[src/rtl/hazard_ctrl_if.sv]
// rtl/hazard_ctrl_if.sv - stage tag and hazard control bundle between pipeline and hazard_ctrl
interface hazard_ctrl_if;
    // D-stage sources and first-use stage (0=D, 1=E, 3=unused)
    logic [4:0] ra1D;
    logic [4:0] ra2D;
    logic [1:0] tuse1D;
    logic [1:0] tuse2D;
    // E-stage sources
    logic [4:0] ra1E;
    logic [4:0] ra2E;
    // Destination register and result type per stage
    logic [4:0] waE;
    logic [4:0] waM;
    logic [4:0] waW;
    logic [1:0] resE;
    logic [1:0] resM;
    logic [1:0] resW;
    // Mult/div sequencing
    logic       mdUseD;
    logic       mdStartE;
    logic       mdTypeE;
    // Controls back to the pipeline
    logic       stall;
    logic       flushE;
    logic [1:0] fwd1D;
    logic [1:0] fwd2D;
    logic [1:0] fwd1E;
    logic [1:0] fwd2E;
    logic       mdBusy;

    // Pipeline side: drives stage tags, consumes controls
    modport master (
        output ra1D, ra2D, tuse1D, tuse2D, ra1E, ra2E,
        output waE, waM, waW, resE, resM, resW,
        output mdUseD, mdStartE, mdTypeE,
        input  stall, flushE, fwd1D, fwd2D, fwd1E, fwd2E, mdBusy
    );

    // Controller side
    modport slave (
        input  ra1D, ra2D, tuse1D, tuse2D, ra1E, ra2E,
        input  waE, waM, waW, resE, resM, resW,
        input  mdUseD, mdStartE, mdTypeE,
        output stall, flushE, fwd1D, fwd2D, fwd1E, fwd2E, mdBusy
    );
endinterface

[src/rtl/hazard_ctrl.sv]
// rtl/hazard_ctrl.sv - stall, bubble and forwarding control with mult/div busy sequencing
module hazard_ctrl #(
    parameter int MULT_CYCLES = 5,
    parameter int DIV_CYCLES  = 10,
    parameter int CNT_W       = 4
) (
    input logic         clk,
    input logic         rst,
    hazard_ctrl_if.slave hz
);

    // Result type encodings carried in the stage registers
    localparam logic [1:0] RES_NONE = 2'b00;
    localparam logic [1:0] RES_ALU  = 2'b01;
    localparam logic [1:0] RES_LOAD = 2'b10;
    localparam logic [1:0] RES_LINK = 2'b11;

    // First-use encoding meaning "this operand is not read"
    localparam logic [1:0] TUSE_NONE = 2'b11;

    // D-stage forward selects
    localparam logic [1:0] FD_RF = 2'b00;
    localparam logic [1:0] FD_E  = 2'b01;
    localparam logic [1:0] FD_M  = 2'b10;
    localparam logic [1:0] FD_W  = 2'b11;

    // E-stage forward selects
    localparam logic [1:0] FE_PIPE = 2'b00;
    localparam logic [1:0] FE_M    = 2'b01;
    localparam logic [1:0] FE_W    = 2'b10;

    localparam logic [CNT_W-1:0] MULT_LOAD = CNT_W'(MULT_CYCLES);
    localparam logic [CNT_W-1:0] DIV_LOAD  = CNT_W'(DIV_CYCLES);

    // Producer in a stage matches a consumer; $0 is hardwired zero so it
    // never creates a dependency, and type 00 writes nothing.
    function automatic logic match(input logic [4:0] src,
                                   input logic [4:0] wa,
                                   input logic [1:0] res);
        return (src != 5'd0) && (src == wa) && (res != RES_NONE);
    endfunction

    // Cycles until an E-stage producer has its value available.
    function automatic logic [1:0] tnew_e(input logic [1:0] res);
        case (res)
            RES_ALU:  return 2'd1;
            RES_LOAD: return 2'd2;
            RES_LINK: return 2'd0;
            default:  return 2'd0;
        endcase
    endfunction

    // Cycles until an M-stage producer has its value available.
    function automatic logic [1:0] tnew_m(input logic [1:0] res);
        case (res)
            RES_ALU:  return 2'd0;
            RES_LOAD: return 2'd1;
            RES_LINK: return 2'd0;
            default:  return 2'd0;
        endcase
    endfunction

    // One D operand stalls when its producer in E or M is too late for it.
    function automatic logic src_stall(input logic [4:0] src,
                                       input logic [1:0] tuse,
                                       input logic [4:0] wa_e,
                                       input logic [1:0] res_e,
                                       input logic [4:0] wa_m,
                                       input logic [1:0] res_m);
        logic hit_e;
        logic hit_m;
        hit_e = match(src, wa_e, res_e) && (tnew_e(res_e) > tuse);
        hit_m = match(src, wa_m, res_m) && (tnew_m(res_m) > tuse);
        return (tuse != TUSE_NONE) && (hit_e || hit_m);
    endfunction

    // D operand select: the youngest ready producer wins.
    function automatic logic [1:0] sel_d(input logic [4:0] src,
                                         input logic [4:0] wa_e,
                                         input logic [1:0] res_e,
                                         input logic [4:0] wa_m,
                                         input logic [1:0] res_m,
                                         input logic [4:0] wa_w,
                                         input logic [1:0] res_w);
        if (match(src, wa_e, res_e) && (tnew_e(res_e) == 2'd0)) begin
            return FD_E;
        end else if (match(src, wa_m, res_m) && (tnew_m(res_m) == 2'd0)) begin
            return FD_M;
        end else if (match(src, wa_w, res_w)) begin
            return FD_W;
        end
        return FD_RF;
    endfunction

    // E operand select: M beats W, otherwise keep the pipe register value.
    function automatic logic [1:0] sel_e(input logic [4:0] src,
                                         input logic [4:0] wa_m,
                                         input logic [1:0] res_m,
                                         input logic [4:0] wa_w,
                                         input logic [1:0] res_w);
        if (match(src, wa_m, res_m) && (tnew_m(res_m) == 2'd0)) begin
            return FE_M;
        end else if (match(src, wa_w, res_w)) begin
            return FE_W;
        end
        return FE_PIPE;
    endfunction

    logic [CNT_W-1:0] md_cnt_q;
    logic [CNT_W-1:0] md_cnt_d;
    logic             md_busy;
    logic             data_stall;
    logic             md_stall;

    assign md_busy = (md_cnt_q != '0);

    // Busy counter next state: a new start reloads (even over a running op),
    // otherwise count down to idle. Stalls do not freeze the unit.
    always_comb begin
        md_cnt_d = md_cnt_q;
        if (hz.mdStartE) begin
            md_cnt_d = hz.mdTypeE ? DIV_LOAD : MULT_LOAD;
        end else if (md_busy) begin
            md_cnt_d = md_cnt_q - 1'b1;
        end
    end

    // Busy counter register; reset abandons any operation in flight.
    always_ff @(posedge clk) begin
        if (rst) begin
            md_cnt_q <= '0;
        end else begin
            md_cnt_q <= md_cnt_d;
        end
    end

    // Stall/bubble and forward selects, purely from the current stage tags.
    always_comb begin
        data_stall = src_stall(hz.ra1D, hz.tuse1D, hz.waE, hz.resE, hz.waM, hz.resM)
                   | src_stall(hz.ra2D, hz.tuse2D, hz.waE, hz.resE, hz.waM, hz.resM);
        // A start in E this cycle counts as busy for a HI/LO user in D.
        md_stall   = hz.mdUseD && (md_busy || hz.mdStartE);
        hz.stall   = data_stall | md_stall;
        hz.flushE  = data_stall | md_stall;
        hz.fwd1D   = sel_d(hz.ra1D, hz.waE, hz.resE, hz.waM, hz.resM, hz.waW, hz.resW);
        hz.fwd2D   = sel_d(hz.ra2D, hz.waE, hz.resE, hz.waM, hz.resM, hz.waW, hz.resW);
        hz.fwd1E   = sel_e(hz.ra1E, hz.waM, hz.resM, hz.waW, hz.resW);
        hz.fwd2E   = sel_e(hz.ra2E, hz.waM, hz.resM, hz.waW, hz.resW);
        hz.mdBusy  = md_busy;
    end

endmodule

[src/flat_wrapper.sv]
// flat-port wrapper written by rule: the top's interface ports become plain ports
module hazard_ctrl_flat 
#(
    parameter int MULT_CYCLES = 5,
    parameter int DIV_CYCLES  = 10,
    parameter int CNT_W       = 4
)
  (clk, rst, hz_ra1D, hz_ra2D, hz_tuse1D, hz_tuse2D, hz_ra1E, hz_ra2E, hz_waE, hz_waM, hz_waW, hz_resE, hz_resM, hz_resW, hz_mdUseD, hz_mdStartE, hz_mdTypeE, hz_stall, hz_flushE, hz_fwd1D, hz_fwd2D, hz_fwd1E, hz_fwd2E, hz_mdBusy);
  hazard_ctrl_if hz_i ();
  input logic clk;
  input logic rst;
  input wire logic [$bits(hz_i.ra1D)-1:0] hz_ra1D;
  input wire logic [$bits(hz_i.ra2D)-1:0] hz_ra2D;
  input wire logic [$bits(hz_i.tuse1D)-1:0] hz_tuse1D;
  input wire logic [$bits(hz_i.tuse2D)-1:0] hz_tuse2D;
  input wire logic [$bits(hz_i.ra1E)-1:0] hz_ra1E;
  input wire logic [$bits(hz_i.ra2E)-1:0] hz_ra2E;
  input wire logic [$bits(hz_i.waE)-1:0] hz_waE;
  input wire logic [$bits(hz_i.waM)-1:0] hz_waM;
  input wire logic [$bits(hz_i.waW)-1:0] hz_waW;
  input wire logic [$bits(hz_i.resE)-1:0] hz_resE;
  input wire logic [$bits(hz_i.resM)-1:0] hz_resM;
  input wire logic [$bits(hz_i.resW)-1:0] hz_resW;
  input wire logic [$bits(hz_i.mdUseD)-1:0] hz_mdUseD;
  input wire logic [$bits(hz_i.mdStartE)-1:0] hz_mdStartE;
  input wire logic [$bits(hz_i.mdTypeE)-1:0] hz_mdTypeE;
  output wire logic [$bits(hz_i.stall)-1:0] hz_stall;
  output wire logic [$bits(hz_i.flushE)-1:0] hz_flushE;
  output wire logic [$bits(hz_i.fwd1D)-1:0] hz_fwd1D;
  output wire logic [$bits(hz_i.fwd2D)-1:0] hz_fwd2D;
  output wire logic [$bits(hz_i.fwd1E)-1:0] hz_fwd1E;
  output wire logic [$bits(hz_i.fwd2E)-1:0] hz_fwd2E;
  output wire logic [$bits(hz_i.mdBusy)-1:0] hz_mdBusy;
  assign hz_i.ra1D = hz_ra1D;
  assign hz_i.ra2D = hz_ra2D;
  assign hz_i.tuse1D = hz_tuse1D;
  assign hz_i.tuse2D = hz_tuse2D;
  assign hz_i.ra1E = hz_ra1E;
  assign hz_i.ra2E = hz_ra2E;
  assign hz_i.waE = hz_waE;
  assign hz_i.waM = hz_waM;
  assign hz_i.waW = hz_waW;
  assign hz_i.resE = hz_resE;
  assign hz_i.resM = hz_resM;
  assign hz_i.resW = hz_resW;
  assign hz_i.mdUseD = hz_mdUseD;
  assign hz_i.mdStartE = hz_mdStartE;
  assign hz_i.mdTypeE = hz_mdTypeE;
  assign hz_stall = hz_i.stall;
  assign hz_flushE = hz_i.flushE;
  assign hz_fwd1D = hz_i.fwd1D;
  assign hz_fwd2D = hz_i.fwd2D;
  assign hz_fwd1E = hz_i.fwd1E;
  assign hz_fwd2E = hz_i.fwd2E;
  assign hz_mdBusy = hz_i.mdBusy;
  hazard_ctrl #(.MULT_CYCLES(MULT_CYCLES), .DIV_CYCLES(DIV_CYCLES), .CNT_W(CNT_W)) u_core (.clk(clk), .rst(rst), .hz(hz_i));
endmodule
[config.mk]
export PLATFORM = ihp-sg13g2
export DESIGN_NAME = hazard_ctrl_flat
export DESIGN_NICKNAME = d
export VERILOG_FILES = /design/src/rtl/hazard_ctrl_if.sv /design/src/rtl/hazard_ctrl.sv /design/src/flat_wrapper.sv
export SDC_FILE = /design/constraint.sdc
export NUM_CORES = 1
export LEC_CHECK = 0
export BUFFER_PORTS_ARGS = -buffer_cell sg13g2_buf_4
export CAP_MARGIN = 20
export CELL_PAD_IN_SITES_DETAIL_PLACEMENT = 1
export CELL_PAD_IN_SITES_GLOBAL_PLACEMENT = 2
export CORE_MARGIN = 22
export CORE_UTILIZATION = 26
export DETAILED_ROUTE_END_ITERATION = 8
export GPL_ROUTABILITY_DRIVEN = 0
export PLACE_DENSITY_LB_ADDON = 0.1
export SYNTH_ARGS = -nofsm -noshare
export SYNTH_HDL_FRONTEND = slang
export SYNTH_SLANG_ARGS = --single-unit
export TNS_END_PERCENT = 30
[constraint.sdc]
create_clock -name clk -period 0.85 [get_ports clk]
set_clock_uncertainty 0.05 [all_clocks]
set_input_delay 0 -clock clk [delete_from_list [all_inputs] [get_ports clk]]
set_output_delay 0 -clock clk [all_outputs]
set_load 0.01 [all_outputs]
==> run summary, run 1 <==
DRC violations left: 0
combinational fraction of design power: 51.8%
WP buf/inv: 1
crit-path max cell delay: 190 ps
Sw Pwr: 0.281 mW
detailed router's first-iteration violation count: 42
top-area cell type share of the netlist area: 25.4%
Synth area leaders: xnor2_1, xor2_1, dfrbpq_1
Main synth FF type: dfrbpq_1
CP endpoint kind: output port
Initial Util: 27.2%
CTS Buf Count: 3
final setup margin: -157 ps
failing checks: setup timing
gr usage total: 5.58%
cells after synthesis: 138
Post-synth top cells: xnor2_1, xor2_1, nor2_1, nor2b_1
Root Driver: buf_4
CP delay by family, top: simple AND/OR/NAND/NOR gates
switching share of power: 29.2%
hold path cells: 3
fillers: 492
vias in the first global route: 1,305
Hold WS: 4.06 ps
minimum clock period: 1010 ps
n_taps: 0
CP max stage cell: dfrbpq_2
setup TNS: -329 ps
Tightest Pin Transition: 260 ps
power density cells: 335 nW/um^2
Synth cell types: 26
Skew-Pair Late Insertion Delay: 160 ps
Final Cycle Share: 119%
wire length of the first global-routing pass: 9780 um
Critical Path AT: 960 ps
max-fanout violation count: 0
synth warn: 1
most instantiated library cell after synthesis: xnor2_1
Post-DRT Antenna Nets: 0
Reg power frac: 29.4%
DR vias: 1,216
Setup violations, final: 3
CP Launch Type: register
clock sinks: 4
Mapped Avg Cell Area: 12.9 sq um
Non-Filler Instances: 221
Cell Int Power: 0.682 mW
synthesis-stage register bit count: 4
Crit path depth: 5
die area: 16,000 sq um
Congestion Overflow GR: 0
via/cell ratio: 5.50
Largest Register: u_core.md_cnt_q
Die Span Y: 127 um
CP required: 800 ps
largest net degree at the start of global routing: 8
multi-input logic area: 1560 sq um
status: finished, violations left
antenna violations before repair: 0
clk buf depth: 2
Rel. slew slack: 89.6%
Routed WL: 6690 um
Core ar.: 6520 sq um
synthesized area: 1770 sq um
clock network fraction of total power: 18.8%
r2r worst-path depth: 6
worst setup path class: reg -> out
CP cell instances: nor3_2 -> nand2b_1 -> o21ai_1 -> nand4_1 -> buf_4
CTS tree: done
worst vdd ir: 3060 uV
Ant. Diodes: 0
nets: 273
IO Port Bufs: 60
Yosys top cell by area: xnor2_1
hpwl dp: 6060 um
iteration count of the initial detailed-routing pass: 4
number of I/O pins: 61
Largest register FFs: 4
crit-path max FO: 2
Pins Over Slew Limit: 0
H-tree depth: 1
RSZ-0062 raised after global routing: true
biggest regs: u_core.md_cnt_q: 4 flops
Max Cap Viol: 0
Total Power: 0.963 mW
post-synthesis sequential area ratio: 11.0%
routed len/inst: 30.3 um
Area Growth Syn to Fin: 62.2%
fraction of layout cells with a size suffix above 1: 33.9%
fmax: 993 MHz
Worst Hold Class: in -> reg
P_leak: 227 nW
Clock Pin Slew Worst Setup and Hold Paths: 30 ps
die width: 127 um
Seq. cell area: 201 sq um
Rows: 21
dpl cells: 213
final hold vios: 0
layer usage:
layer | part of all wire (%) | vias up | GRT usage (%) | wire, um
Metal4 | 0.90 | 0 | 0 | 60
Metal1 | - | 655 | - | -
Metal5 | 0 | - | 0 | 0
Metal2 | 61 | 546 | 15.6 | 4080
Metal3 | 38 | 15 | 7.71 | 2540
worst register-to-register path, stage delays in order (launching register included):
cell,delay (ps)
dfrbpq_2,190
buf_1,90
nor3_1,40
nor2_1,90
xor2_1,130
nor2_1,50
nor3_1,70
power groups by stage:
stage	combinational, mW	clock (mW)	sequential (mW)
6_report	0.499	0.181	0.283
5_1_grt	0.540	0.185	0.285
4_1_cts	0.494	0.181	0.281
3_5_place_dp	0.483	0	0.281
3_3_place_gp	0.471	0	0.280
2_1_floorplan	0.198	0	0.280
path summary, 6_finish.rpt:
check                     start            endpoint  slack (ps)
max reg2reg  u_core.md_cnt_q[2]  u_core.md_cnt_q[1]          20
min                 hz_mdStartE  u_core.md_cnt_q[1]           4
max          u_core.md_cnt_q[0]            hz_stall        -160
min reg2reg  u_core.md_cnt_q[3]  u_core.md_cnt_q[2]         300
metrics by stage:
stage	util (%)	cell area, sq um	setup slack, ps
2_1_floorplan	-	1800	-9.03
3_3_place_gp	42.4	2760	-23.4
3_5_place_dp	42.4	2760	-38.9
4_1_cts	43.8	2860	-159
5_1_grt	44.2	2880	-288
6_report	44.2	2880	-157
layout by cell type, fill, tap and decap left out, types with 5 or more instances in the layout:
| master | Yosys | layout |
|---|---|---|
| nor3_1 | 6 | 5 |
| nor4_1 | 7 | 7 |
| nand4_1 | 7 | 7 |
| xnor2_1 | 31 | 31 |
| nor2b_1 | 8 | 8 |
| nand2_1 | 5 | 5 |
| nor2_1 | 9 | 8 |
| buf_1 | 1 | 15 |
| buf_4 | 0 | 63 |
| o21ai_1 | 7 | 7 |
| nand3_1 | 6 | 6 |
| nor4_2 | 5 | 5 |
| xor2_1 | 18 | 18 |
what timing repair did:
action	in CTS	in global routing
pin swaps	1	10
endpoints found under the hold margin	4	0
gates cloned	0	0
setup buffers	0	2
hold buffers	3	0
endpoints found under the setup margin	4	9
gates resized for setup	1	3
cell type report:
cell class                      count  share of cell area (%)
Inverter                            3                   0.567
Sequential cell                     4                    7.00
Multi-Input combinational cell    129                    54.2
Tie cell                            4                    1.01
Timing Repair Buffer               78                    35.8
Clock buffer                        3                    1.51
cells by family (layout without fill, tap and decap cells):
group           count (synthesis)  in the layout  synth area share (%)
compound gates                 13             13                  7.46
buf+inv                         4             84                  1.33
simple gates                   67             67                  39.7
other cells                     1              4                 0.409
xor+xnor                       49             49                  40.1
flops                           4              4                  11.0
No activity file was read; power rests on OpenSTA's default activity.
==> run 2: changes to the inputs <==
--- a/config.mk
+++ b/config.mk
@@ -5,7 +5,7 @@
 export SDC_FILE = /design/constraint.sdc
 export NUM_CORES = 1
 export LEC_CHECK = 0
-export BUFFER_PORTS_ARGS = -buffer_cell sg13g2_buf_4
+export BUFFER_PORTS_ARGS = -buffer_cell sg13g2_buf_2
 export CAP_MARGIN = 20
 export CELL_PAD_IN_SITES_DETAIL_PLACEMENT = 1
 export CELL_PAD_IN_SITES_GLOBAL_PLACEMENT = 2
@@ -13,6 +13,7 @@
 export CORE_UTILIZATION = 26
 export DETAILED_ROUTE_END_ITERATION = 8
 export GPL_ROUTABILITY_DRIVEN = 0
+export HOLD_SLACK_MARGIN = 0.02
 export PLACE_DENSITY_LB_ADDON = 0.1
 export SYNTH_ARGS = -nofsm -noshare
 export SYNTH_HDL_FRONTEND = slang
==> run summary, run 2 (same netlist as run 1, synthesis figures left out) <==
status: finished, violations left
failing checks: setup timing
nets: 274
crit-path max FO: 2
worst setup path class: reg -> reg
fraction of layout cells with a size suffix above 1: 38.7%
RSZ-0062 raised after global routing: true
R2R Setup Slk: -110 ps
DR vias: 1,231
DRT Metal2 WL: 3920 um
CP cell instances: buf_2 -> buf_8 -> nor3_2 -> nor2_2 -> xor2_1 -> nor2_2 -> nor3_2
Congestion Overflow GR: 0
Critical Path AT: 930 ps
Root Driver: buf_4
Tightest Pin Transition: 247 ps
Routed WL: 6580 um
worst vdd ir: 4100 uV
fmax: 1050 MHz
CTS Buf Count: 3
die width: 127 um
Largest Register: u_core.md_cnt_q
die area: 16,000 sq um
Metal4 WL post-DR: 96 um
Reg-to-Reg Start: u_core.md_cnt_q[2]
setup TNS: -309 ps
DRC violations left: 0
IO Port Bufs: 60
Largest register FFs: 4
via/cell ratio: 5.55
P_leak: 234 nW
Core ar.: 6520 sq um
crit-path max cell delay: 180 ps
hpwl dp: 5810 um
minimum clock period: 956 ps
Skew-Pair Late Insertion Delay: 150 ps
power density cells: 348 nW/um^2
largest net degree at the start of global routing: 8
final hold vios: 0
detailed router's first-iteration violation count: 76
iteration count of the initial detailed-routing pass: 4
commonest non-fill, non-tap cells in the layout: buf_2, xnor2_1, xor2_1
vias in the first global route: 1,318
CP required: 820 ps
H-tree depth: 1
RR Endpoint: u_core.md_cnt_q[1]
Pins Over Slew Limit: 0
routed len/inst: 29.6 um
final setup margin: -106 ps
origin of the worst min-delay path: hz_mdStartE
CP max stage cell: dfrbpq_2
Worst Hold Class: in -> reg
Rows: 21
commonest non-fill, non-tap cell in the layout: buf_2
Metal3 Wirelength: 2560 um
Die Span Y: 127 um
Area Growth Syn to Fin: 48.5%
Util after Layout: 40.4%
clk buf depth: 2
gr usage total: 5.39%
Post-DRT Antenna Nets: 0
CP Launch Type: register
max-fanout violation count: 0
biggest regs: u_core.md_cnt_q: 4 flops
Ant. Diodes: 0
Hold EP: u_core.md_cnt_q[1]
Setup violations, final: 3
Rel. slew slack: 90.2%
Clock Pin Slew Worst Setup and Hold Paths: 30 ps
n_taps: 0
CP endpoint kind: register
clock sinks: 4
hold path cells: 3
wire length of the first global-routing pass: 9480 um
antenna violations before repair: 0
Max Cap Viol: 0
dpl ws: -52.4 ps
Highest Signal Layer: Metal4
number of I/O pins: 61
r2r worst-path depth: 7
Final Cycle Share: 112%
Initial Util: 27.2%
CTS tree: done
[run 2: cell types whose count changed in the layout (fill, tap and decap cells not counted)]
cell	previous run	this run
nor4_2	5	8
buf_2	0	63
nor4_1	7	4
buf_1	15	12
nor3_1	5	3
nor2_2	1	3
nor2_1	8	6
nor3_2	2	4
buf_8	0	1
buf_4	63	3
[run 2: cell type report]
class                           instances  area, sq um
Clock buffer                            3         43.5
Fill cell                             514         3880
Inverter                                3         16.3
Multi-Input combinational cell        129         1610
Sequential cell                         4          201
Tie cell                                4         29.0
Timing Repair Buffer                   79          731
[run 2: stage by stage]
| step | instance area [sq um] | instances | hold slack, ps | total power [mW] |
|---|---|---|---|---|
| after global placement | 2430 | 212 | 96.6 | 0.686 |
| after detailed placement | 2430 | 212 | 97.3 | 0.698 |
| after global routing | 2630 | 222 | 54.4 | 0.967 |
| after floorplan | 1800 | 141 | 2.78 | 0.479 |
| after CTS | 2540 | 220 | 38.7 | 0.893 |
| final | 2630 | 222 | 31.2 | 0.917 |
[run 2: worst max path at each step]
stage / start / to / slack (ps) / cells after the start
2_1_floorplan: u_core.md_cnt_q[0] / hz_stall / -9 / 5
3_3_place_gp: hz_ra1D[2] / hz_stall / -5 / 7
3_5_place_dp: hz_ra1D[0] / hz_flushE / -50 / 7
4_1_cts: u_core.md_cnt_q[2] / hz_flushE / -160 / 5
5_1_grt: u_core.md_cnt_q[0] / hz_flushE / -190 / 5
6_report: u_core.md_cnt_q[2] / u_core.md_cnt_q[1] / -110 / 7
[run 2: power by group]
part	total, mW	switching [mW]	internal [mW]
Combinational	0.458	0.229	0.229
Sequential	0.284	0.00893	0.275
Clock	0.175	0.0469	0.128
Total	0.917	0.285	0.632
[run 2: routing by layer]
| metal | up-vias | track usage [%] |
|---|---|---|
| Metal1 | 656 | - |
| Metal2 | 558 | 14.5 |
| Metal3 | 17 | 7.82 |
| Metal4 | 0 | 0.178 |
| Metal5 | - | 0 |
[run 2: timing repair]
item / 4_1_cts / 5_1_grt
hold buffers: 3 / 0
endpoints found under the setup margin: 6 / 12
setup buffers: 2 / 2
gates cloned: 0 / 0
resized for setup: 3 / 13
endpoints found under the hold margin: 4 / 0
pin swaps: 7 / 14
[run 2: worst max-delay path, delay by kind of cell, from the launching register on]
kind / cells / cell delay (ps)
buffers and inverters: 2 / 150
flip-flops: 1 / 180
AND/OR/NAND/NOR: 4 / 340
XOR/XNOR: 1 / 100
==> run 3: changes to the inputs <==
--- a/config.mk
+++ b/config.mk
@@ -9,8 +9,10 @@
 export CAP_MARGIN = 20
 export CELL_PAD_IN_SITES_DETAIL_PLACEMENT = 1
 export CELL_PAD_IN_SITES_GLOBAL_PLACEMENT = 2
+export CORE_ASPECT_RATIO = 1.5
 export CORE_MARGIN = 22
-export CORE_UTILIZATION = 26
+export CORE_UTILIZATION = 27
+export CTS_BUF_LIST = sg13g2_buf_4
 export DETAILED_ROUTE_END_ITERATION = 8
 export GPL_ROUTABILITY_DRIVEN = 0
 export HOLD_SLACK_MARGIN = 0.02
==> run summary, run 3 (same netlist as run 1, synthesis figures left out) <==
status: finished, violations left
failing checks: setup timing
worst setup path class: reg -> out
Worst Hold Class: in -> reg
Die Span Y: 143 um
via/cell ratio: 5.67
Critical Path AT: 950 ps
number of I/O pins: 61
Reg-to-Reg Start: u_core.md_cnt_q[1]
max-fanout violation count: 0
Post-DRT Antenna Nets: 0
Metal3 Wirelength: 2690 um
fmax: 1000 MHz
detailed router's first-iteration violation count: 41
die area: 15,800 sq um
iteration count of the initial detailed-routing pass: 4
fillers: 509
Rows: 26
Area Growth Syn to Fin: 44.5%
Ant. Diodes: 0
dpl ws: -52.3 ps
origin of the worst min-delay path: hz_mdStartE
Core ar.: 6460 sq um
routed len/inst: 29.5 um
Reg power frac: 31.6%
biggest regs: u_core.md_cnt_q: 4 flops
largest net degree at the start of global routing: 8
Metal4 WL post-DR: 86 um
worst vdd ir: 1320 uV
CTS tree: done
fraction of layout cells with a size suffix above 1: 35.8%
combinational fraction of design power: 48.7%
hpwl dp: 5630 um
Skew-Pair Late Insertion Delay: 150 ps
Sw Pwr: 0.275 mW
Pins Over Slew Limit: 0
Tightest Pin Transition: 303 ps
CP endpoint kind: output port
vias in the first global route: 1,313
CP Launch Type: register
R2R Setup Slk: -110 ps
crit-path max FO: 3
Rel. slew slack: 87.9%
CTS Buf Count: 3
die width: 110 um
H-tree depth: 1
power density cells: 348 nW/um^2
Initial Util: 27.5%
P_leak: 233 nW
clk buf depth: 2
Clock Pin Slew Worst Setup and Hold Paths: 30 ps
RSZ-0062 raised after global routing: true
DR vias: 1,236
Largest Register: u_core.md_cnt_q
commonest non-fill, non-tap cells in the layout: buf_2, xnor2_1, xor2_1
switching share of power: 30.8%
Final Cycle Share: 117%
antenna violations before repair: 0
wire length of the first global-routing pass: 9090 um
DRT Metal2 WL: 3650 um
Setup crit start: u_core.md_cnt_q[0]
Largest register FFs: 4
clock sinks: 4
Congestion Overflow GR: 0
Max Cap Viol: 0
final setup margin: -148 ps
clock network fraction of total power: 19.7%
gr usage total: 5.43%
DRC violations left: 0
DP Area: 2400 sq um
Cell Int Power: 0.617 mW
Setup violations, final: 5
CP required: 800 ps
nets: 270
minimum clock period: 998 ps
n_taps: 0
fin area: 2560 sq um
Root Driver: buf_4
IO Port Bufs: 60
final hold vios: 0
Routed WL: 6430 um
commonest non-fill, non-tap cell in the layout: buf_2
## run 3: changes by cell type in the layout (fill, tap and decap cells not counted), sizes merged
cell  delta
buf      -4
## run 3: layer usage
| layer | vias to the layer above | track usage (%) | share of wire, % |
|---|---|---|---|
| Metal5 | - | 0 | 0 |
| Metal4 | 0 | 0 | 1.3 |
| Metal3 | 18 | 7.75 | 42 |
| Metal2 | 570 | 15.1 | 57 |
| Metal1 | 648 | - | - |
## run 3: power groups by stage
| stage | Clock, mW | Combinational, mW | Sequential, mW |
|---|---|---|---|
| global placement | 0 | 0.394 | 0.281 |
| global route | 0.188 | 0.470 | 0.283 |
| CTS | 0.178 | 0.430 | 0.281 |
| floorplan | 0 | 0.198 | 0.280 |
| finish | 0.176 | 0.434 | 0.282 |
| detailed placement | 0 | 0.409 | 0.283 |
## run 3: final cells by class
class / instances / area [sq um] / area share (%)
inverter: 3 / 16.3 / 0.637
timing repair buffer: 75 / 693 / 27.0
sequential: 4 / 201 / 7.86
tie: 4 / 29.0 / 1.13
multi-input combinational: 129 / 1580 / 61.6
clock buffer: 3 / 43.5 / 1.70
## run 3: timing repair
action / in CTS / in global routing
pin swaps: 4 / 8
cloned: 0 / 0
hold buffers: 3 / 0
setup buffers: 3 / 1
setup endpoints to repair: 7 / 13
resized for setup: 3 / 5
hold endpoints to repair: 4 / 0
## run 3: through the flow
stage | std cells | util [%] | hold slack (ps) | TNS, ps | power [mW]
final | 218 | 39.7 | 34.4 | -431 | 0.892
after global routing | 218 | 39.7 | 56.0 | -873 | 0.941
after CTS | 217 | 39.1 | 34.6 | -487 | 0.889
after detailed placement | 208 | 37.1 | 98.7 | -185 | 0.692
after global placement | 208 | 37.1 | 97.6 | -50.0 | 0.675
after floorplan | 141 | - | 2.78 | -9.03 | 0.479
## run 3: critical path, stage by stage (launching register included)
cell,delay (ps)
dfrbpq_2,190
nor3_2,120
nand2b_1,100
o21ai_1,120
nand4_1,150
buf_2,130
## run 3: path summary, 6_finish.rpt
check / endpoint / depth (start not counted)
setup reg to reg: u_core.md_cnt_q[1] / 6
hold reg to reg: u_core.md_cnt_q[2] / 2
setup / recovery: hz_stall / 5
hold / removal: u_core.md_cnt_q[1] / 3
